Note: the PDK is modified. The flow below ran on ASAP7 with modified .lib files, in which the cells' delays, pin capacitances and power were randomly rescaled. The results are therefore not those of the original ASAP7. The other PDK files (.lef, .gds, wire RC) are unchanged.

==> config.mk <==
export PLATFORM = asap7
export DESIGN_NAME = pci_mem_master
export DESIGN_NICKNAME = d
export VERILOG_FILES = /design/src/rtl/pci_defs.sv /design/src/rtl/pci_mem_master.sv
export SDC_FILE = /design/constraint.sdc
export NUM_CORES = 1
export LEC_CHECK = 0
export BC_NLDM_LIB_FILES = /design/modified/asap7sc7p5t_AO_RVT_FF_nldm_211120.lib /design/modified/asap7sc7p5t_INVBUF_RVT_FF_nldm_220122.lib /design/modified/asap7sc7p5t_OA_RVT_FF_nldm_211120.lib /design/modified/asap7sc7p5t_SIMPLE_RVT_FF_nldm_211120.lib /design/modified/asap7sc7p5t_SEQ_RVT_FF_nldm_220123.lib
export BUFFER_PORTS_ARGS = -buffer_cell BUFx2_ASAP7_75t_R
export CAP_MARGIN = 20
export CORE_ASPECT_RATIO = 1.4
export CORE_MARGIN = 2.5
export CORE_UTILIZATION = 25
export CORNER = BC
export CTS_CLUSTER_DIAMETER = 8
export CTS_CLUSTER_SIZE = 40
export DETAILED_ROUTE_END_ITERATION = 12
export PLACE_DENSITY = 0.47
export SYNTH_ARGS = -nofsm -noshare
export SYNTH_HDL_FRONTEND = slang
export SYNTH_SLANG_ARGS = --single-unit
==> constraint.sdc <==
# times in ps, capacitances in fF
create_clock -name pci_clk_i -period 355 [get_ports pci_clk_i]
set_input_delay 88.75 -clock pci_clk_i [delete_from_list [all_inputs] [get_ports pci_clk_i]]
set_output_delay 88.75 -clock pci_clk_i [all_outputs]
set_load 2 [all_outputs]
==> src/rtl/pci_defs.sv <==
// Shared PCI definitions: state encoding and memory command codes used by
// both the initiator (pci_mem_master) and the target-side bridge.
package pci_defs;

  typedef enum logic [2:0] {
    StIdle = 3'd0,
    StReq  = 3'd1,
    StAddr = 3'd2,
    StData = 3'd3,
    StTurn = 3'd4
  } pci_state_e;

  typedef enum logic [1:0] {
    TermNone,
    TermAck,
    TermRty,
    TermErr
  } pci_term_e;

  localparam logic [3:0] CmdMemRead  = 4'b0110;
  localparam logic [3:0] CmdMemWrite = 4'b0111;

  function automatic logic [3:0] mem_cmd(input logic we);
    return we ? CmdMemWrite : CmdMemRead;
  endfunction

endpackage

==> src/rtl/pci_mem_master.sv <==
// Wishbone-slave to PCI initiator bridge: single-data-phase memory read/write
// with retry, target-abort and master-abort (DEVSEL timeout) terminations.
module pci_mem_master
  import pci_defs::*;
#(
  parameter int unsigned DEVSEL_TIMEOUT = 5
) (
  input  logic        pci_clk_i,
  input  logic        pci_rst_ni,
  // Wishbone slave
  input  logic        wb_cyc_i,
  input  logic        wb_stb_i,
  input  logic        wb_we_i,
  input  logic [29:0] wb_adr_i,
  input  logic [3:0]  wb_sel_i,
  input  logic [31:0] wb_dat_i,
  output logic [31:0] wb_dat_o,
  output logic        wb_ack_o,
  output logic        wb_rty_o,
  output logic        wb_err_o,
  // PCI arbitration
  output logic        pci_req_no,
  input  logic        pci_gnt_ni,
  // PCI initiator controls
  output logic        pci_frame_no,
  output logic        pci_irdy_no,
  output logic        pci_ctl_oe_o,
  // Sampled PCI bus
  input  logic        pci_frame_ni,
  input  logic        pci_irdy_ni,
  input  logic        pci_devsel_ni,
  input  logic        pci_trdy_ni,
  input  logic        pci_stop_ni,
  // AD and C/BE#
  output logic [31:0] pci_ad_o,
  output logic        pci_ad_oe_o,
  input  logic [31:0] pci_ad_i,
  output logic [3:0]  pci_cbe_no,
  output logic        pci_cbe_oe_o
);

  // A 3-bit saturating counter cannot express timeouts beyond 8 clocks.
  localparam int unsigned TimeoutLim = (DEVSEL_TIMEOUT > 8) ? 8 : DEVSEL_TIMEOUT;

  pci_state_e state_q, state_d;
  pci_term_e  term;

  logic [2:0]  cnt_q, cnt_d, cnt_inc;
  logic        seen_q, seen_d;
  logic        we_q, we_d;
  logic [3:0]  sel_q, sel_d;
  logic [31:0] dat_q, dat_d;
  logic        timeout_hit;

  logic        req_q, req_d;
  logic        frame_q, frame_d;
  logic        irdy_q, irdy_d;
  logic        ctl_oe_q, ctl_oe_d;
  logic [31:0] ad_q, ad_d;
  logic        ad_oe_q, ad_oe_d;
  logic [3:0]  cbe_q, cbe_d;
  logic        cbe_oe_q, cbe_oe_d;
  logic        ack_q, ack_d;
  logic        rty_q, rty_d;
  logic        err_q, err_d;
  logic [31:0] rdat_q, rdat_d;

  assign cnt_inc     = (cnt_q == 3'd7) ? cnt_q : cnt_q + 3'd1;
  assign timeout_hit = ({29'd0, cnt_q} + 32'd1) >= 32'(TimeoutLim);

  // Termination decode, in priority order; only meaningful while in DATA.
  always_comb begin
    term = TermNone;
    if (state_q == StData) begin
      if (!pci_devsel_ni && !pci_trdy_ni) begin
        term = TermAck;
      end else if (!pci_stop_ni && pci_trdy_ni && !pci_devsel_ni) begin
        term = TermRty;
      end else if (!pci_stop_ni && pci_devsel_ni) begin
        term = TermErr;
      end else if (!seen_q && pci_devsel_ni && timeout_hit) begin
        term = TermErr;
      end
    end
  end

  always_comb begin
    state_d = state_q;
    cnt_d   = cnt_q;
    seen_d  = seen_q;
    we_d    = we_q;
    sel_d   = sel_q;
    dat_d   = dat_q;
    unique case (state_q)
      StIdle: begin
        cnt_d  = 3'd0;
        seen_d = 1'b0;
        if (wb_cyc_i && wb_stb_i) state_d = StReq;
      end
      StReq: begin
        if (!pci_gnt_ni && pci_frame_ni && pci_irdy_ni) begin
          state_d = StAddr;
          we_d    = wb_we_i;
          sel_d   = wb_sel_i;
          dat_d   = wb_dat_i;
        end
      end
      StAddr: begin
        state_d = StData;
        cnt_d   = cnt_inc;
      end
      StData: begin
        cnt_d = cnt_inc;
        if (!pci_devsel_ni) seen_d = 1'b1;
        if (term != TermNone) state_d = StTurn;
      end
      StTurn:  state_d = StIdle;
      default: state_d = StIdle;
    endcase
  end

  // Outputs are decoded from the next state so every pin comes straight off a flop.
  always_comb begin
    req_d    = 1'b1;
    frame_d  = 1'b1;
    irdy_d   = 1'b1;
    ctl_oe_d = 1'b0;
    ad_d     = 32'd0;
    ad_oe_d  = 1'b0;
    cbe_d    = 4'hF;
    cbe_oe_d = 1'b0;
    unique case (state_d)
      StReq: req_d = 1'b0;
      StAddr: begin
        frame_d  = 1'b0;
        ctl_oe_d = 1'b1;
        ad_d     = {wb_adr_i, 2'b00};
        ad_oe_d  = 1'b1;
        cbe_d    = mem_cmd(wb_we_i);
        cbe_oe_d = 1'b1;
      end
      StData: begin
        irdy_d   = 1'b0;
        ctl_oe_d = 1'b1;
        ad_d     = we_q ? dat_q : 32'd0;
        ad_oe_d  = we_q;
        cbe_d    = ~sel_q;
        cbe_oe_d = 1'b1;
      end
      StTurn:  ctl_oe_d = 1'b1;
      default: ;
    endcase
  end

  always_comb begin
    ack_d  = (term == TermAck);
    rty_d  = (term == TermRty);
    err_d  = (term == TermErr);
    rdat_d = rdat_q;
    if (term == TermAck && !we_q) rdat_d = pci_ad_i;
  end

  always_ff @(posedge pci_clk_i or negedge pci_rst_ni) begin
    if (!pci_rst_ni) begin
      state_q  <= StIdle;
      cnt_q    <= 3'd0;
      seen_q   <= 1'b0;
      we_q     <= 1'b0;
      sel_q    <= 4'd0;
      dat_q    <= 32'd0;
      req_q    <= 1'b1;
      frame_q  <= 1'b1;
      irdy_q   <= 1'b1;
      ctl_oe_q <= 1'b0;
      ad_q     <= 32'd0;
      ad_oe_q  <= 1'b0;
      cbe_q    <= 4'hF;
      cbe_oe_q <= 1'b0;
      ack_q    <= 1'b0;
      rty_q    <= 1'b0;
      err_q    <= 1'b0;
      rdat_q   <= 32'd0;
    end else begin
      state_q  <= state_d;
      cnt_q    <= cnt_d;
      seen_q   <= seen_d;
      we_q     <= we_d;
      sel_q    <= sel_d;
      dat_q    <= dat_d;
      req_q    <= req_d;
      frame_q  <= frame_d;
      irdy_q   <= irdy_d;
      ctl_oe_q <= ctl_oe_d;
      ad_q     <= ad_d;
      ad_oe_q  <= ad_oe_d;
      cbe_q    <= cbe_d;
      cbe_oe_q <= cbe_oe_d;
      ack_q    <= ack_d;
      rty_q    <= rty_d;
      err_q    <= err_d;
      rdat_q   <= rdat_d;
    end
  end

  assign pci_req_no   = req_q;
  assign pci_frame_no = frame_q;
  assign pci_irdy_no  = irdy_q;
  assign pci_ctl_oe_o = ctl_oe_q;
  assign pci_ad_o     = ad_q;
  assign pci_ad_oe_o  = ad_oe_q;
  assign pci_cbe_no   = cbe_q;
  assign pci_cbe_oe_o = cbe_oe_q;
  assign wb_ack_o     = ack_q;
  assign wb_rty_o     = rty_q;
  assign wb_err_o     = err_q;
  assign wb_dat_o     = rdat_q;

endmodule

==> asap7_excerpts/config.mk <==
# Some lines of asap7/config.mk
# The design's config.mk overrides what is set with ?=.
export DONT_USE_CELLS          = *x1p*_ASAP7* *xp*_ASAP7*
export DONT_USE_CELLS          += SDF* ICG*
export MIN_ROUTING_LAYER       ?= M2
export MIN_CLK_ROUTING_LAYER   ?= M4
export MAX_ROUTING_LAYER       ?= M7
==> asap7_excerpts/tech.lef <==
# Some lines of asap7/lef/asap7_tech_1x_201209.lef
LAYER M2
  TYPE ROUTING ;
  DIRECTION HORIZONTAL ;
  WIDTH 0.018 ;
  PITCH 0.045 0.036 ;
END M2
LAYER M3
  TYPE ROUTING ;
  DIRECTION VERTICAL ;
  PITCH 0.036 ;
  WIDTH 0.018 ;
END M3
LAYER M4
  TYPE ROUTING ;
  DIRECTION HORIZONTAL ;
  PITCH 0.048 ;
  WIDTH 0.024 ;
END M4
LAYER M5
  TYPE ROUTING ;
  DIRECTION VERTICAL ;
  PITCH 0.048 ;
  WIDTH 0.024 ;
END M5
LAYER M6
  TYPE ROUTING ;
  DIRECTION HORIZONTAL ;
  PITCH 0.064 ;
  WIDTH 0.032 ;
END M6
LAYER M7
  TYPE ROUTING ;
  DIRECTION VERTICAL ;
  PITCH 0.064 ;
  WIDTH 0.032 ;
  TYPE ROUTING ;
  DIRECTION VERTICAL ;
END M7
# Some lines of asap7/lef/asap7sc7p5t_28_R_1x_220121a.lef
SITE asap7sc7p5t
  CLASS CORE ;
  SIZE 0.054 BY 0.270 ;
END asap7sc7p5t
==> asap7_excerpts/setRC.tcl <==
# Some lines of asap7/setRC.tcl
# Resistance in kohm and capacitance in fF, per um of wire. Final timing uses extracted values instead.
set_layer_rc -layer M2 -resistance 4.62311E-02 -capacitance 1.84542E-01
set_layer_rc -layer M3 -resistance 3.63251E-02 -capacitance 1.53955E-01
set_layer_rc -layer M4 -resistance 2.03083E-02 -capacitance 1.89434E-01
set_layer_rc -layer M5 -resistance 1.93005E-02 -capacitance 1.71593E-01
set_layer_rc -layer M6 -resistance 1.18619E-02 -capacitance 1.76146E-01
set_layer_rc -layer M7 -resistance 1.25311E-02 -capacitance 1.47030E-01
set_wire_rc -signal -resistance 3.23151E-02 -capacitance 1.73323E-01
set_wire_rc -clock -resistance 5.13971E-02 -capacitance 1.44549E-01
==> asap7_excerpts/modified/cells.lib <==
/* modified .lib: these are not the original PDK's values */
/* Excerpt of the modified library that the flow read. It holds, for a selection of cell families,
   the type with the most total area after synthesis (run 1). Some cells of the worst setup path
   after layout (run 1) are included. Some of that path's arcs have their delay table, with only the
   index points near the path's slews and loads. Further tables are examples, with their first few
   index points only. Units and nominal conditions, the same in each file, are given once.
   Everything else is left out. */
/* /design/modified/asap7sc7p5t_AO_RVT_FF_nldm_211120.lib (modified) */
library (asap7sc7p5t_AO_RVT_FF_nldm_211120) {
  delay_model : table_lookup;
  capacitive_load_unit (1,ff);
  leakage_power_unit : "1pW";
  time_unit : "1ps";
  voltage_unit : "1V";
  nom_voltage : 0.77;
  lu_table_template (delay_template_7x7_x1) {
    variable_1 : input_net_transition;
    variable_2 : total_output_net_capacitance;
  }
  power_lut_template (power_template_7x7_x1) {
    variable_1 : input_transition_time;
    variable_2 : total_output_net_capacitance;
  }
  cell (AO22x1_ASAP7_75t_R) {
    area : 0.13122;
    leakage_power () {
      value : 32.3449;
    }
    pin (Y) {
      direction : output;
      function : "(A1 * A2) + (B1 * B2)";
      max_capacitance : 46.08;
      timing () {
        related_pin : "A1";
        timing_sense : positive_unate;
        timing_type : combinational;
        cell_rise (delay_template_7x7_x1) {
          index_1 ("5, 10, 20");
          index_2 ("0.72, 1.44");
          values ( \
            "20.6829, 23.9903", \
            "21.9645, 25.2675", \
            "24.3859, 27.7045" \
          );
        }
      }
      internal_power () {
        related_pin : "B2";
        when : "(!A1 * !A2 * B1)";
        rise_power (power_template_7x7_x1) {
          index_1 ("5, 10");
          index_2 ("0.72, 1.44");
          values ( \
            "0.134843, 0.140357", \
            "0.130268, 0.13546" \
          );
        }
      }
    }
    pin (A1) {
      direction : input;
      capacitance : 0.581169;
    }
    pin (A2) {
      direction : input;
      capacitance : 0.63153;
    }
    pin (B1) {
      direction : input;
      capacitance : 0.61528;
    }
    pin (B2) {
      direction : input;
      capacitance : 0.652581;
    }
  }
}
/* /design/modified/asap7sc7p5t_INVBUF_RVT_FF_nldm_220122.lib (modified) */
library (asap7sc7p5t_INVBUF_RVT_FF_nldm_211120) {
  lu_table_template (delay_template_7x7_x1) {
    variable_1 : input_net_transition;
    variable_2 : total_output_net_capacitance;
  }
  power_lut_template (power_template_7x7_x1) {
    variable_1 : input_transition_time;
    variable_2 : total_output_net_capacitance;
  }
  cell (BUFx2_ASAP7_75t_R) {
    area : 0.0729;
    leakage_power () {
      value : 57.4059;
    }
    pin (Y) {
      direction : output;
      function : "A";
      max_capacitance : 92.16;
      timing () {
        related_pin : "A";
        timing_sense : positive_unate;
        timing_type : combinational;
        cell_rise (delay_template_7x7_x1) {
          index_1 ("40, 80, 160");
          index_2 ("1.44, 2.88");
          values ( \
            "19.7768, 22.0248", \
            "24.3237, 26.6964", \
            "30.0892, 32.6781" \
          );
        }
      }
    }
    pin (A) {
      direction : input;
      capacitance : 0.715532;
    }
  }
  cell (INVx1_ASAP7_75t_R) {
    area : 0.04374;
    leakage_power () {
      value : 16.9604;
    }
    pin (Y) {
      direction : output;
      function : "!A";
      max_capacitance : 46.08;
      internal_power () {
        related_pin : "A";
        rise_power (power_template_7x7_x1) {
          index_1 ("5, 10");
          index_2 ("0.72, 1.44");
          values ( \
            "0.142064, 0.146313", \
            "0.136783, 0.13934" \
          );
        }
      }
    }
    pin (A) {
      direction : input;
      capacitance : 0.888831;
    }
  }
  cell (INVx2_ASAP7_75t_R) {
    area : 0.05832;
    pin (Y) {
      direction : output;
      function : "!A";
      max_capacitance : 92.16;
      timing () {
        related_pin : "A";
        timing_sense : negative_unate;
        timing_type : combinational;
        cell_rise (delay_template_7x7_x1) {
          index_1 ("40, 80");
          index_2 ("2.88, 5.76, 11.52, 23.04");
          values ( \
            "18.2403, 25.8153, 37.0189, 55.7597", \
            "24.6003, 34.6884, 49.8462, 72.5216" \
          );
        }
      }
    }
    pin (A) {
      direction : input;
      capacitance : 1.71659;
    }
  }
}
/* /design/modified/asap7sc7p5t_OA_RVT_FF_nldm_211120.lib (modified) */
library (asap7sc7p5t_OA_RVT_FF_nldm_211120) {
  lu_table_template (delay_template_7x7_x1) {
    variable_1 : input_net_transition;
    variable_2 : total_output_net_capacitance;
  }
  cell (OA21x2_ASAP7_75t_R) {
    area : 0.10206;
    leakage_power () {
      value : 103.002;
    }
    pin (Y) {
      direction : output;
      function : "(A1 * B) + (A2 * B)";
      max_capacitance : 92.16;
      timing () {
        related_pin : "A1";
        timing_sense : positive_unate;
        timing_type : combinational;
        cell_rise (delay_template_7x7_x1) {
          index_1 ("5, 10, 20");
          index_2 ("1.44, 2.88");
          values ( \
            "14.8333, 17.2333", \
            "16.2193, 18.6199", \
            "18.8767, 21.2526" \
          );
        }
      }
    }
    pin (A1) {
      direction : input;
      capacitance : 0.816231;
    }
    pin (A2) {
      direction : input;
      capacitance : 0.856007;
    }
    pin (B) {
      direction : input;
      capacitance : 0.839944;
    }
  }
}
/* /design/modified/asap7sc7p5t_SIMPLE_RVT_FF_nldm_211120.lib (modified) */
library (asap7sc7p5t_SIMPLE_RVT_FF_nldm_250407) {
  lu_table_template (delay_template_7x7) {
    variable_1 : input_net_transition;
    variable_2 : total_output_net_capacitance;
  }
  cell (AND2x2_ASAP7_75t_R) {
    area : 0.08748;
    cell_leakage_power : 84.9922;
    leakage_power () {
      value : 84.9922;
    }
    pin (Y) {
      direction : output;
      function : "(A * B)";
      max_capacitance : 92.16;
      timing () {
        related_pin : "A";
        timing_sense : positive_unate;
        timing_type : combinational;
        cell_rise (delay_template_7x7) {
          index_1 ("5, 10");
          index_2 ("1.44, 2.88");
          values ( \
            "16.419, 19.2304", \
            "17.5149, 20.3236" \
          );
        }
      }
    }
    pin (A) {
      direction : input;
      capacitance : 0.559872;
    }
    pin (B) {
      direction : input;
      capacitance : 0.571241;
    }
  }
  cell (NAND2x1_ASAP7_75t_R) {
    area : 0.08748;
    cell_leakage_power : 49.6555;
    leakage_power () {
      value : 49.6555;
    }
    pin (Y) {
      direction : output;
      function : "(!A) + (!B)";
      max_capacitance : 46.08;
      timing () {
        related_pin : "A";
        timing_sense : negative_unate;
        timing_type : combinational;
        cell_rise (delay_template_7x7) {
          index_1 ("5, 10");
          index_2 ("0.72, 1.44");
          values ( \
            "11.71, 14.7334", \
            "14.1849, 17.2264" \
          );
        }
      }
    }
    pin (A) {
      direction : input;
      capacitance : 1.46741;
    }
    pin (B) {
      direction : input;
      capacitance : 1.46955;
    }
  }
  cell (NOR2x1_ASAP7_75t_R) {
    area : 0.08748;
    cell_leakage_power : 37.6158;
    leakage_power () {
      value : 37.6158;
    }
    pin (Y) {
      direction : output;
      function : "(!A * !B)";
      max_capacitance : 46.08;
      timing () {
        related_pin : "A";
        timing_sense : negative_unate;
        timing_type : combinational;
        cell_rise (delay_template_7x7) {
          index_1 ("5, 10");
          index_2 ("0.72, 1.44, 2.88");
          values ( \
            "6.10934, 7.81028, 11.1371", \
            "7.20671, 8.96194, 12.3054" \
          );
        }
      }
    }
    pin (A) {
      direction : input;
      capacitance : 1.25286;
    }
    pin (B) {
      direction : input;
      capacitance : 1.26982;
    }
  }
  cell (OR3x1_ASAP7_75t_R) {
    area : 0.08748;
    cell_leakage_power : 42.956;
    leakage_power () {
      value : 42.956;
    }
    pin (Y) {
      direction : output;
      function : "(A) + (B) + (C)";
      max_capacitance : 46.08;
      timing () {
        related_pin : "A";
        timing_sense : positive_unate;
        timing_type : combinational;
        cell_rise (delay_template_7x7) {
          index_1 ("5, 10, 20");
          index_2 ("0.72, 1.44");
          values ( \
            "12.0825, 14.6", \
            "13.7846, 16.3052", \
            "16.1095, 18.6664" \
          );
        }
      }
    }
    pin (A) {
      direction : input;
      capacitance : 0.627547;
    }
    pin (B) {
      direction : input;
      capacitance : 0.58866;
    }
    pin (C) {
      direction : input;
      capacitance : 0.620417;
    }
  }
  cell (TIEHIx1_ASAP7_75t_R) {
    area : 0.04374;
    cell_leakage_power : 0.812955;
    leakage_power () {
      value : 0.812955;
    }
    pin (H) {
      direction : output;
      function : "1";
    }
  }
}
/* /design/modified/asap7sc7p5t_SEQ_RVT_FF_nldm_220123.lib (modified) */
library (asap7sc7p5t_SEQ_RVT_FF_nldm_220123) {
  lu_table_template (delay_template_7x7) {
    variable_1 : input_net_transition;
    variable_2 : total_output_net_capacitance;
  }
  power_lut_template (passive_power_template_7x1) {
    variable_1 : input_transition_time;
  }
  cell (DFFASRHQNx1_ASAP7_75t_R) {
    area : 0.37908;
    leakage_power () {
      value : 114.403;
    }
    pin (QN) {
      direction : output;
      function : "IQN";
      max_capacitance : 46.08;
      timing () {
        related_pin : "CLK";
        timing_sense : non_unate;
        timing_type : rising_edge;
        cell_fall (delay_template_7x7) {
          index_1 ("5, 10, 20");
          index_2 ("11.52, 23.04");
          values ( \
            "60.4176, 83.7131", \
            "61.7065, 84.982", \
            "64.0605, 87.3314" \
          );
        }
      }
    }
    pin (CLK) {
      direction : input;
      capacitance : 0.724539;
      internal_power () {
        when : "(!D * !RESETN * !SETN * !QN)";
        rise_power (passive_power_template_7x1) {
          index_1 ("5, 10, 20");
          values ( \
            "0.28098, 0.276914, 0.272976" \
          );
        }
      }
    }
    pin (D) {
      direction : input;
      capacitance : 0.897738;
    }
    pin (RESETN) {
      direction : input;
      capacitance : 1.15619;
    }
    pin (SETN) {
      direction : input;
      capacitance : 1.67682;
    }
    ff (IQN,IQNN) {
      clear : "!SETN";
      clocked_on : "CLK";
      next_state : "!D";
      preset : "!RESETN";
    }
  }
}
(results with the modified .lib)
==> Cells and area after synthesis (run 1), for the excerpt's cell types <==
{ "synth_cell_usage": {"columns": ["lib_cell", "count", "area_um2"], "rows": [
  ["DFFASRHQNx1", 120, 45.490],
  ["INVx1", 120, 5.249],
  ["AO22x1", 30, 3.937],
  ["OA21x2", 36, 3.674],
  ["NAND2x1", 36, 3.149],
  ["AND2x2", 34, 2.974],
  ["BUFx2", 14, 1.021],
  ["OR3x1", 9, 0.787],
  ["NOR2x1", 6, 0.525],
  ["INVx2", 2, 0.117],
  ["TIEHIx1", 1, 0.044],
  ["other types (21)", 75, 7.786],
  ["all cells", 483, 74.752]
]} }

==> Cell delays on the worst setup path of the routed design (run 1) <==
Extracted parasitics: loads include the wires, and delays are computed at the effective capacitance, not at the whole load.
{ "layout_launch": {"kind": "reg2out", "launch_clk_at_ps": 66.0} }
{ "layout_arcs": {"columns": ["lib_cell", "pins", "edge_in_out", "input_wire_delay_ps", "in_slew_ps", "fanout", "load_fF", "arc_delay_ps"], "rows": [
  ["DFFASRHQNx1", "CLK -> QN", "rise -> fall", 0.0, 13.5, 11, 11.91, 61.1],
  ["INVx2", "A -> Y", "fall -> rise", 4.0, 63.5, 6, 6.33, 32.1],
  ["BUFx2", "A -> Y", "rise -> rise", 0.6, 41.1, 1, 2.45, 21.3]
]} }
{ "layout_path_end": {"arrival_ps": 185.5, "required_time_ps": 266.2, "slack_ps": 80.8} }

(results with the modified .lib)
==> results of run 1 <==
sequential cells by signal, indices dropped and copies added (netlist names):
name / flops
sel_q: 4
pci_ad_o: 32
wb_ack_o: 1
wb_rty_o: 1
state_q: 3
dat_q: 32
we_q: 1
wb_dat_o: 32
cnt_q: 3
pci_ad_oe_o: 1
pci_ctl_oe_o: 1
pci_req_no: 1
pci_cbe_no: 4
pci_irdy_no: 1
wb_err_o: 1
pci_frame_no: 1
seen_q: 1
final timing paths:
| path | from | endpoint | slack, ps | cells past startpoint |
|---|---|---|---|---|
| max | state_q[1] | pci_cbe_oe_o | 81 | 2 |
| min | pci_ad_i[16] | wb_dat_o[16] | 38 | 2 |
| max reg2reg | state_q[2] | wb_dat_o[16] | 94 | 5 |
| min reg2reg | dat_q[0] | pci_ad_o[0] | 47 | 2 |
| max in group asynchronous | pci_rst_ni | pci_ad_o[24] | 228 | 2 |
| min in group asynchronous | pci_rst_ni | sel_q[1] | 47 | 1 |
layer usage:
metal | routed length (µm) | vias to the layer above | part of all wire (%)
M7 | 0 | - | 0
M1 | - | 1990 | -
M3 | 786 | 294 | 37
M5 | 167 | 0 | 7.9
M4 | 307 | 95 | 15
M6 | 0 | 0 | 0
M2 | 848 | 2880 | 40
critical path, delay by kind of cell (launching register included):
family                 cells  cell delay (ps)
buffers and inverters      2               53
DFF                        1               61
placed cells by master (no fill, tap or decap), types with 5 or more instances in the layout:
| master | instances |
|---|---|
| DFFASRHQNx1 | 120 |
| AO21x1 | 42 |
| TIEHIx1 | 120 |
| OR2x2 | 5 |
| BUFx2 | 184 |
| INVx3 | 6 |
| NAND2x1 | 36 |
| BUFx10 | 16 |
| NOR2x1 | 6 |
| AND2x2 | 34 |
| OA21x2 | 36 |
| BUFx6f | 5 |
| INVx1 | 120 |
| OR3x1 | 9 |
| BUFx3 | 7 |
| AO22x1 | 30 |
kinds of logic after synthesis:
kind of cell    count (synthesis)
buf+inv                       146
flops                         120
compound gates                117
simple gates                   99
other cells                     1
per-stage QoR:
stage               total power (µW)  hold slack (ps)  utilization (%)  setup slack [ps]  instances
detailed placement              1590             48.3             32.9              69.8        925
CTS                             2440             35.1             34.8              79.1        956
global placement                1590             48.4             32.9              74.1        925
floorplan                       1330             46.1                -               111        602
finish                          2410             37.7             34.8              80.8        956
global route                    2500             33.6             34.8              72.1        956
final cells by class:
| type | instances | area share (%) |
|---|---|---|
| multi-input cells | 216 | 21.1 |
| flip-flops and latches | 120 | 44.5 |
| repair buffers | 196 | 14.4 |
| well taps | 150 | 4.28 |
| clock buffers | 25 | 4.76 |
| clock inverters | 6 | 0.456 |
| tie cells | 120 | 5.13 |
| inverters | 123 | 5.32 |
report_power, final:
group          leakage (µW)  internal (µW)  total (µW)  switching, µW
clock               0.00320            548         834            287
sequential          0.00817            607         740            133
combinational        0.0195            438         833            395
total                0.0308           1590        2410            815
==> flow_metrics.tcl, run 1 <==
set metrics [dict create \
    ctsHtreeMaxLevel 4 \
    holdBufCountCts 0 \
    worstPathMaxFanout 11 \
    place_congestion 0.516 \
    synthXorXnorAreaFrac_pct 0 \
    finalNetCount 903 \
    netlist_area_um2 74.8 \
    synth_area_leaders "DFFASRHQNx1 (61%), INVx1 (7.0%), AO22x1 (5.3%), AO21x1 (4.9%), OA21x2 (4.9%)" \
    drt_first_pass_iters 5 \
    ys.flop_type "DFFASRHQNx1" \
    num_vias 5259 \
    startpoint_type "flop" \
    dp_hpwl_um 1600 \
    synthAdderAreaFrac_pct 0 \
    drtIter0Drc 108 \
    num_io_pins 186 \
    post-cts-setup-buffer-count 0 \
    n_antenna_cell 0 \
    start_util_pct 25.4 \
    grt_pass1_vias 4869 \
    cts.sinks 120 \
    synthDistinctLibCells 32 \
    yosys.area.top_type "DFFASRHQNx1" \
    overflow 0 \
    grt_start_max_net_pins 73 \
    end_kind "output pin" \
    rsz0062_at_grt "no" \
    synth_comb_area_leader "compound AO/OA/AOI/OAI gates" \
    fp.dieW_um 19.6 \
    postSynthCellCount 483 \
    min_path_type "input port to flop" \
    hold_viol_final 0 \
    grt_pass1_wl_um 3100 \
    cts_buffer_depth 2 \
    die-area_um2 499 \
    routed_wl_um 2110 \
    io_buffer_count 185 \
    critPathArrivalTime_ps 185 \
    p_leak_uw 0.0308 \
    worstMarginPinSlew_ps 136 \
    setup_viol 0 \
    ant_nets 0 \
    finClkSkew_ps 5.42 \
    synth-async-reset-ratio_pct 100 \
    yosys_warnings 1 \
    rows 75 \
    timing.fmax_mhz 3650 \
    final.fill_count 1475 \
    slew_headroom_pct 57.5 \
    cts_tree "done" \
    cts_buffers 17 \
    finalInstanceArea_um2 102 \
    criticalPathCategory "flop to output pin" \
    top_usage_layer "M2" \
    cpPeakStageDelay_ps 61 \
    syn_to_final_growth_pct 36.7 \
    clkLatencyLatePin_ps 66 \
    ys_seq_area_share_pct 60.9 \
    die_h_um 25.5 \
    powerDensity_nw_per_um2 23600 \
    root_buffer "BUFx4" \
    slew_viol_final 0 \
    post_cts_resized 0 \
    path_cells "INVx2 > BUFx2" \
    design.core.area_um2 294 \
    vdd_ir_drop_max_mv 5.79 \
    drv_cap 0 \
    slowest_stage "DFFASRHQNx1" \
    avgRoutedWirePerCell_um 2.21 \
    yosys.area_share.simple_pct 12.1 \
    ys_top_cells_by_count "DFFASRHQNx1 (120), INVx1 (120), AO21x1 (42)" \
    dpl_cell_area_um2 96.9 \
    drc_errors 0 \
    drive_gt1_share_pct 38.6 \
    outcome "finished clean" \
    tns_ps 0 \
    avgSynthCellArea_um2 0.155 \
    synth_compound_area_share_pct 16.8 \
    use_m4_pct 4.15 \
    grt_usage_pct 5.15 \
    synth_top_area_share_pct 60.9 \
    m3_usage_pct 7.97 \
    cp.required_ps 266 \
    m2_usage_pct 10.9 \
    multi_input_area_um2 21.6 \
    fin_crit_ps 274 \
    clk_pin_slew_ps 14 \
    regArea_um2 45.5 \
    ys_ff_latch 120 \
    vias_per_cell 5.50 \
    period_share_pct 77.3 \
]
(Power assumes the default switching activity.)
==> run 2, diff against run 1 <==
--- a/config.mk
+++ b/config.mk
@@ -5,6 +5,7 @@
 export SDC_FILE = /design/constraint.sdc
 export NUM_CORES = 1
 export LEC_CHECK = 0
+export ABC_AREA = 1
 export BC_NLDM_LIB_FILES = /design/modified/asap7sc7p5t_AO_RVT_FF_nldm_211120.lib /design/modified/asap7sc7p5t_INVBUF_RVT_FF_nldm_220122.lib /design/modified/asap7sc7p5t_OA_RVT_FF_nldm_211120.lib /design/modified/asap7sc7p5t_SIMPLE_RVT_FF_nldm_211120.lib /design/modified/asap7sc7p5t_SEQ_RVT_FF_nldm_220123.lib
 export BUFFER_PORTS_ARGS = -buffer_cell BUFx2_ASAP7_75t_R
 export CAP_MARGIN = 20
==> constraint.sdc (replaced) <==
# times in ps, capacitances in fF
create_clock -name pci_clk_i -period 265 [get_ports pci_clk_i]
set_input_delay 66.25 -clock pci_clk_i [delete_from_list [all_inputs] [get_ports pci_clk_i]]
set_output_delay 66.25 -clock pci_clk_i [all_outputs]
set_load 2 [all_outputs]
(results with the modified .lib)
==> flow_metrics.tcl, run 2 <==
set metrics [dict create \
    root_buffer "BUFx8" \
    tns_ps 0 \
    drtIter0Drc 108 \
    die-area_um2 547 \
    startpoint_type "flop" \
    yosys.area.top_type "DFFASRHQNx1" \
    rows 79 \
    netlist_area_um2 84.1 \
    syn_to_final_growth_pct 35.5 \
    period_share_pct 82.6 \
    overflow 0 \
    post-cts-setup-buffer-count 0 \
    worstPathMaxFanout 5 \
    avgSynthCellArea_um2 0.137 \
    fp.dieW_um 20.5 \
    synthDistinctLibCells 27 \
    p_comb_share_pct 38.1 \
    critical_path.top_delay_family "flip-flops" \
    cts_tree "done" \
    path_cells "INVx1 > BUFx2" \
    finalNetCount 1037 \
    die_h_um 26.7 \
    design.core.area_um2 329 \
    critPathArrivalTime_ps 153 \
    critPathLaunch "state_q[1]" \
    cpPeakStageDelay_ps 51 \
    drive_gt1_share_pct 27.9 \
    vias_per_cell 5.23 \
    cts_buffer_depth 2 \
    cts_buffers 17 \
    power.internal_uw 2500 \
    criticalPathCategory "flop to output pin" \
    postSynthCellCount 612 \
    power_frac_seq_pct 26.1 \
    grt_pass1_wl_um 3330 \
    min_path_type "input port to async pin" \
    hold_viol_final 0 \
    setup_viol 0 \
    cp_num_buf_inv 2 \
    outcome "finished clean" \
    end_kind "output pin" \
    synth_area_leaders "DFFASRHQNx1 (54%), NOR2x1 (17%), INVx1 (8.1%), OAI21x1 (4.9%), AND3x1 (4.3%)" \
    ys_seq_area_share_pct 54.1 \
    grt_usage_pct 5.06 \
    ant_nets 0 \
    clkPwrFrac_pct 35.9 \
    rsz0062_at_grt "no" \
    timing.fmax_mhz 4570 \
    io_buffer_count 185 \
    drv_cap 0 \
    routed_wl_um 2250 \
    ys_ff_latch 120 \
    ys_top_cells_by_count "NOR2x1 (168), INVx1 (156), DFFASRHQNx1 (120)" \
    grt_pass1_vias 5476 \
    yosys_warnings 1 \
    p_switching_uw 1540 \
    start_util_pct 25.5 \
    post_cts_resized 0 \
    vdd_ir_drop_max_mv 11.6 \
    place_congestion 0.510 \
    p_leak_uw 0.0360 \
    finClkSkew_ps 6.33 \
    synth-async-reset-ratio_pct 100 \
    grt_start_max_net_pins 37 \
    cts.sinks 120 \
    synth_top_area_share_pct 54.1 \
    ys.flop_type "DFFASRHQNx1" \
    dpl_cell_area_um2 107 \
    final_common_cell "BUFx2" \
    n_antenna_cell 0 \
    powerDensity_nw_per_um2 35500 \
    r2r_start "state_q[2]" \
    slew_viol_final 0 \
    slew_headroom_pct 57.0 \
    clkLatencyLatePin_ps 64 \
    cp.required_ps 199 \
    slowest_stage "DFFASRHQNx1" \
    drc_errors 0 \
    drt_first_pass_iters 4 \
    num_io_pins 186 \
    finalInstanceArea_um2 114 \
    swShare_pct 38.1 \
    holdBufCountCts 0 \
    clk_pin_slew_ps 10 \
    fin_crit_ps 219 \
    avgRoutedWirePerCell_um 2.05 \
    dp_hpwl_um 1750 \
    synth.most_common_cell "NOR2x1" \
    worstMarginPinSlew_ps 138 \
    ctsHtreeMaxLevel 4 \
    final_cell_mix "BUFx2 (184), NOR2x1 (168), INVx1 (156), DFFASRHQNx1 (120), TIEHIx1 (120)" \
    num_vias 5752 \
]
-- run 2: cell count changes in the layout (fill, tap and decap cells not counted), sizes merged, moves of 33 or more --
cell | before | now
AND2 | 35 | 2
OA21 | 36 | 1
INV | 129 | 173
OAI21 | 2 | 35
AND3 | 4 | 42
NAND2 | 36 | 1
NOR2 | 6 | 169
-- run 2: power groups by stage --
stage               Sequential (µW)  Clock [µW]  Combinational [µW]
finish                         1050        1450                1540
global route                   1070        1500                1630
CTS                            1060        1470                1570
detailed placement             1070           0                1560
global placement               1060           0                1560
floorplan                      1050           0                1160
-- run 2: per-layer routing --
layer  GRT usage [%]  up-vias  wire length (µm)
M6                 0        0                 0
M5              2.34        0               136
M4              4.51       76               391
M1                 -     2300                 -
M2              10.8     3047               887
M7                 0        -                 0
M3              7.83      329               839
-- run 2: worst register-to-register path, stage delays in order (launching register included) --
cell,delay [ps]
DFFASRHQNx1,46
INVx3,15
NOR3x2,14
AND3x4,27
INVx2,11
NOR2x2,11
BUFx6f,22
NOR2x1,43
NOR2x1,10
-- run 2: final cells by class --
| cell class | count | area (µm²) |
|---|---|---|
| clock buffers | 22 | 6.30 |
| clock inverters | 10 | 0.831 |
| fillers | 1664 | 215 |
| inverters | 163 | 7.26 |
| multi-input cells | 300 | 28.3 |
| flip-flops and latches | 120 | 45.5 |
| well taps | 158 | 4.61 |
| tie cells | 120 | 5.25 |
| repair buffers | 206 | 16.0 |
-- run 2: worst paths after layout --
kind                            slack (ps)  cells past startpoint             to
worst max-delay path                    46                      2   pci_cbe_oe_o
max in group asynchronous              155                      2  pci_cbe_no[0]
worst min register to register          44                      2  pci_cbe_no[0]
min in group pci_clk_i                  17                      3   wb_dat_o[24]
worst max register to register          49                      8   wb_dat_o[27]
worst min-delay path                    17                      1   wb_dat_o[27]
-- run 2: per-stage QoR --
| step | instances | worst slack [ps] | hold WS [ps] | total power (µW) | util (%) |
|---|---|---|---|---|---|
| floorplan | 731 | 60.6 | 43.5 | 2210 | - |
| global route | 1099 | 37.8 | 14.4 | 4200 | 34.6 |
| CTS | 1099 | 42.9 | 13.9 | 4090 | 34.6 |
| finish | 1099 | 46.1 | 16.7 | 4040 | 34.6 |
| detailed placement | 1067 | 30.9 | 45.5 | 2630 | 32.4 |
| global placement | 1067 | 31.6 | 44.9 | 2630 | 32.4 |
-- run 2: cell families after synthesis --
kind of cell    after synthesis  synth area share (%)
simple gates                220                  23.7
other cells                   1                0.0520
flops                       120                  54.1
compound gates               80                  9.90
buf+inv                     191                  12.2
==> run 3, diff against run 2 <==
==> constraint.sdc (replaced) <==
# times in ps, capacitances in fF
create_clock -name pci_clk_i -period 220 [get_ports pci_clk_i]
set_input_delay 55 -clock pci_clk_i [delete_from_list [all_inputs] [get_ports pci_clk_i]]
set_output_delay 55 -clock pci_clk_i [all_outputs]
set_load 2 [all_outputs]
(results with the modified .lib)
==> flow_metrics.tcl, run 3 (synthesis gave the netlist of run 2 again) <==
set metrics [dict create \
    wl_m4_um 351 \
    fin_crit_ps 208 \
    root_buffer "BUFx8" \
    drt_first_pass_iters 4 \
    critPathArrivalTime_ps 153 \
    whs_endpoint "wb_dat_o[26]" \
    n_antenna_cell 0 \
    cts_buffer_depth 2 \
    timing.fmax_mhz 4810 \
    start_util_pct 25.5 \
    r2r_slack_ps 13 \
    cts_tree "done" \
    fin_ws_ps 12.1 \
    rsz0062_at_grt "no" \
    grt_pass1_wl_um 3350 \
    drive_gt1_share_pct 28.3 \
    criticalPathCategory "flop to output pin" \
    drv_cap 0 \
    grt_usage_pct 5.10 \
    tns_ps 0 \
    wirelength_m2_um 889 \
    reg2reg_to "wb_dat_o[14]" \
    ff2ff_path_depth 9 \
    num_vias 5741 \
    startpoint_type "flop" \
    p_leak_uw 0.0363 \
    die_h_um 26.7 \
    cts_buffers 17 \
    whs_path_depth 3 \
    cts.sinks 120 \
    vdd_ir_drop_max_mv 11.6 \
    drtIter0Drc 118 \
    drc_errors 0 \
    post-cts-setup-buffer-count 0 \
    min_path_type "input port to flop" \
    hold_viol_final 0 \
    die-area_um2 547 \
    ctsHtreeMaxLevel 4 \
    overflow 0 \
    period_share_pct 94.5 \
    post_cts_resized 0 \
    ant_nets 0 \
    rows 79 \
    final_common_cell "BUFx2" \
    finalNetCount 1042 \
    pre_cts_ws_ps 14.9 \
    finClkSkew_ps 6.69 \
    slew_viol_final 0 \
    cp.required_ps 165 \
    route.m3.wl_um 916 \
    place_congestion 0.516 \
    fin_util_pct 34.8 \
    whs_ps 5.76 \
    worstMarginPinSlew_ps 124 \
    syn_to_final_growth_pct 36.3 \
    clkLatencyLatePin_ps 63 \
    io_buffer_count 185 \
    fp.dieW_um 20.5 \
    outcome "finished clean" \
    regArea_um2 45.5 \
    num_io_pins 186 \
    setup_viol 0 \
    routed_wl_um 2270 \
    end_kind "output pin" \
    r2r_start "state_q[2]" \
    multi_input_area_um2 28.3 \
    final_cell_mix "BUFx2 (185), NOR2x1 (168), INVx1 (156), DFFASRHQNx1 (120), TIEHIx1 (120)" \
    clk_pin_slew_ps 10 \
    grt_pass1_vias 5430 \
    dp_hpwl_um 1790 \
    holdBufCountCts 1 \
    slew_headroom_pct 61.2 \
    worstPathMaxFanout 5 \
    min_from "pci_ad_i[26]" \
    avgRoutedWirePerCell_um 2.06 \
    grt_start_max_net_pins 37 \
    finalInstanceArea_um2 115 \
    vias_per_cell 5.20 \
    powerDensity_nw_per_um2 43200 \
    dpl_cell_area_um2 107 \
    final.fill_count 1682 \
    design.core.area_um2 329 \
]
run 3: changes by cell type in the layout (fill, tap and decap cells not counted):
| cell | previous run | this run |
|---|---|---|
| BUFx3 | 11 | 17 |
| BUFx2 | 184 | 185 |
| BUFx6f | 11 | 9 |
| INVx3 | 7 | 5 |
| INVx5 | 0 | 3 |
| BUFx16f | 18 | 19 |
| INVx4 | 4 | 2 |
| INVx6 | 1 | 0 |
| BUFx4 | 0 | 1 |
run 3: how the worst max path moves through the flow:
stage,startpoint,cells past startpoint,endpoint
4_1_cts,state_q[1],2,pci_cbe_oe_o
5_1_grt,state_q[1],2,pci_cbe_oe_o
2_1_floorplan,pci_gnt_ni,7,dat_q[31]
3_3_place_gp,pci_trdy_ni,9,wb_dat_o[25]
3_5_place_dp,pci_trdy_ni,9,wb_dat_o[8]
6_report,state_q[1],2,pci_cbe_oe_o
run 3: per-stage QoR:
stage	cells	total power [µW]
after floorplan	731	2660
after global placement	1071	3190
after detailed placement	1071	3190
after CTS	1104	5030
after global routing	1104	5150
final	1104	4950
run 3: metal layers:
metal  GRT usage [%]  share of wire [%]
M5              2.37                5.1
M6                 0                  0
M2              10.8                 39
M4              3.99                 15
M7                 0                  0
M3              8.41                 40
run 3: area by class of cell:
class | count | share of cell area [%]
clock inverters | 8 | 0.611
repair buffers | 211 | 14.2
multi-input cells | 300 | 24.7
clock buffers | 24 | 5.87
tie cells | 120 | 4.58
inverters | 163 | 6.34
flip-flops and latches | 120 | 39.7
well taps | 158 | 4.02
run 3: worst max-delay path, cell delays in order (launching register included):
cell and delay [ps]:
DFFASRHQNx1 51, INVx1 20, BUFx2 19
run 3: where the power goes:
part | switching [µW] | internal [µW]
registers | 221 | 1050
logic | 1080 | 794
clock network | 557 | 1250
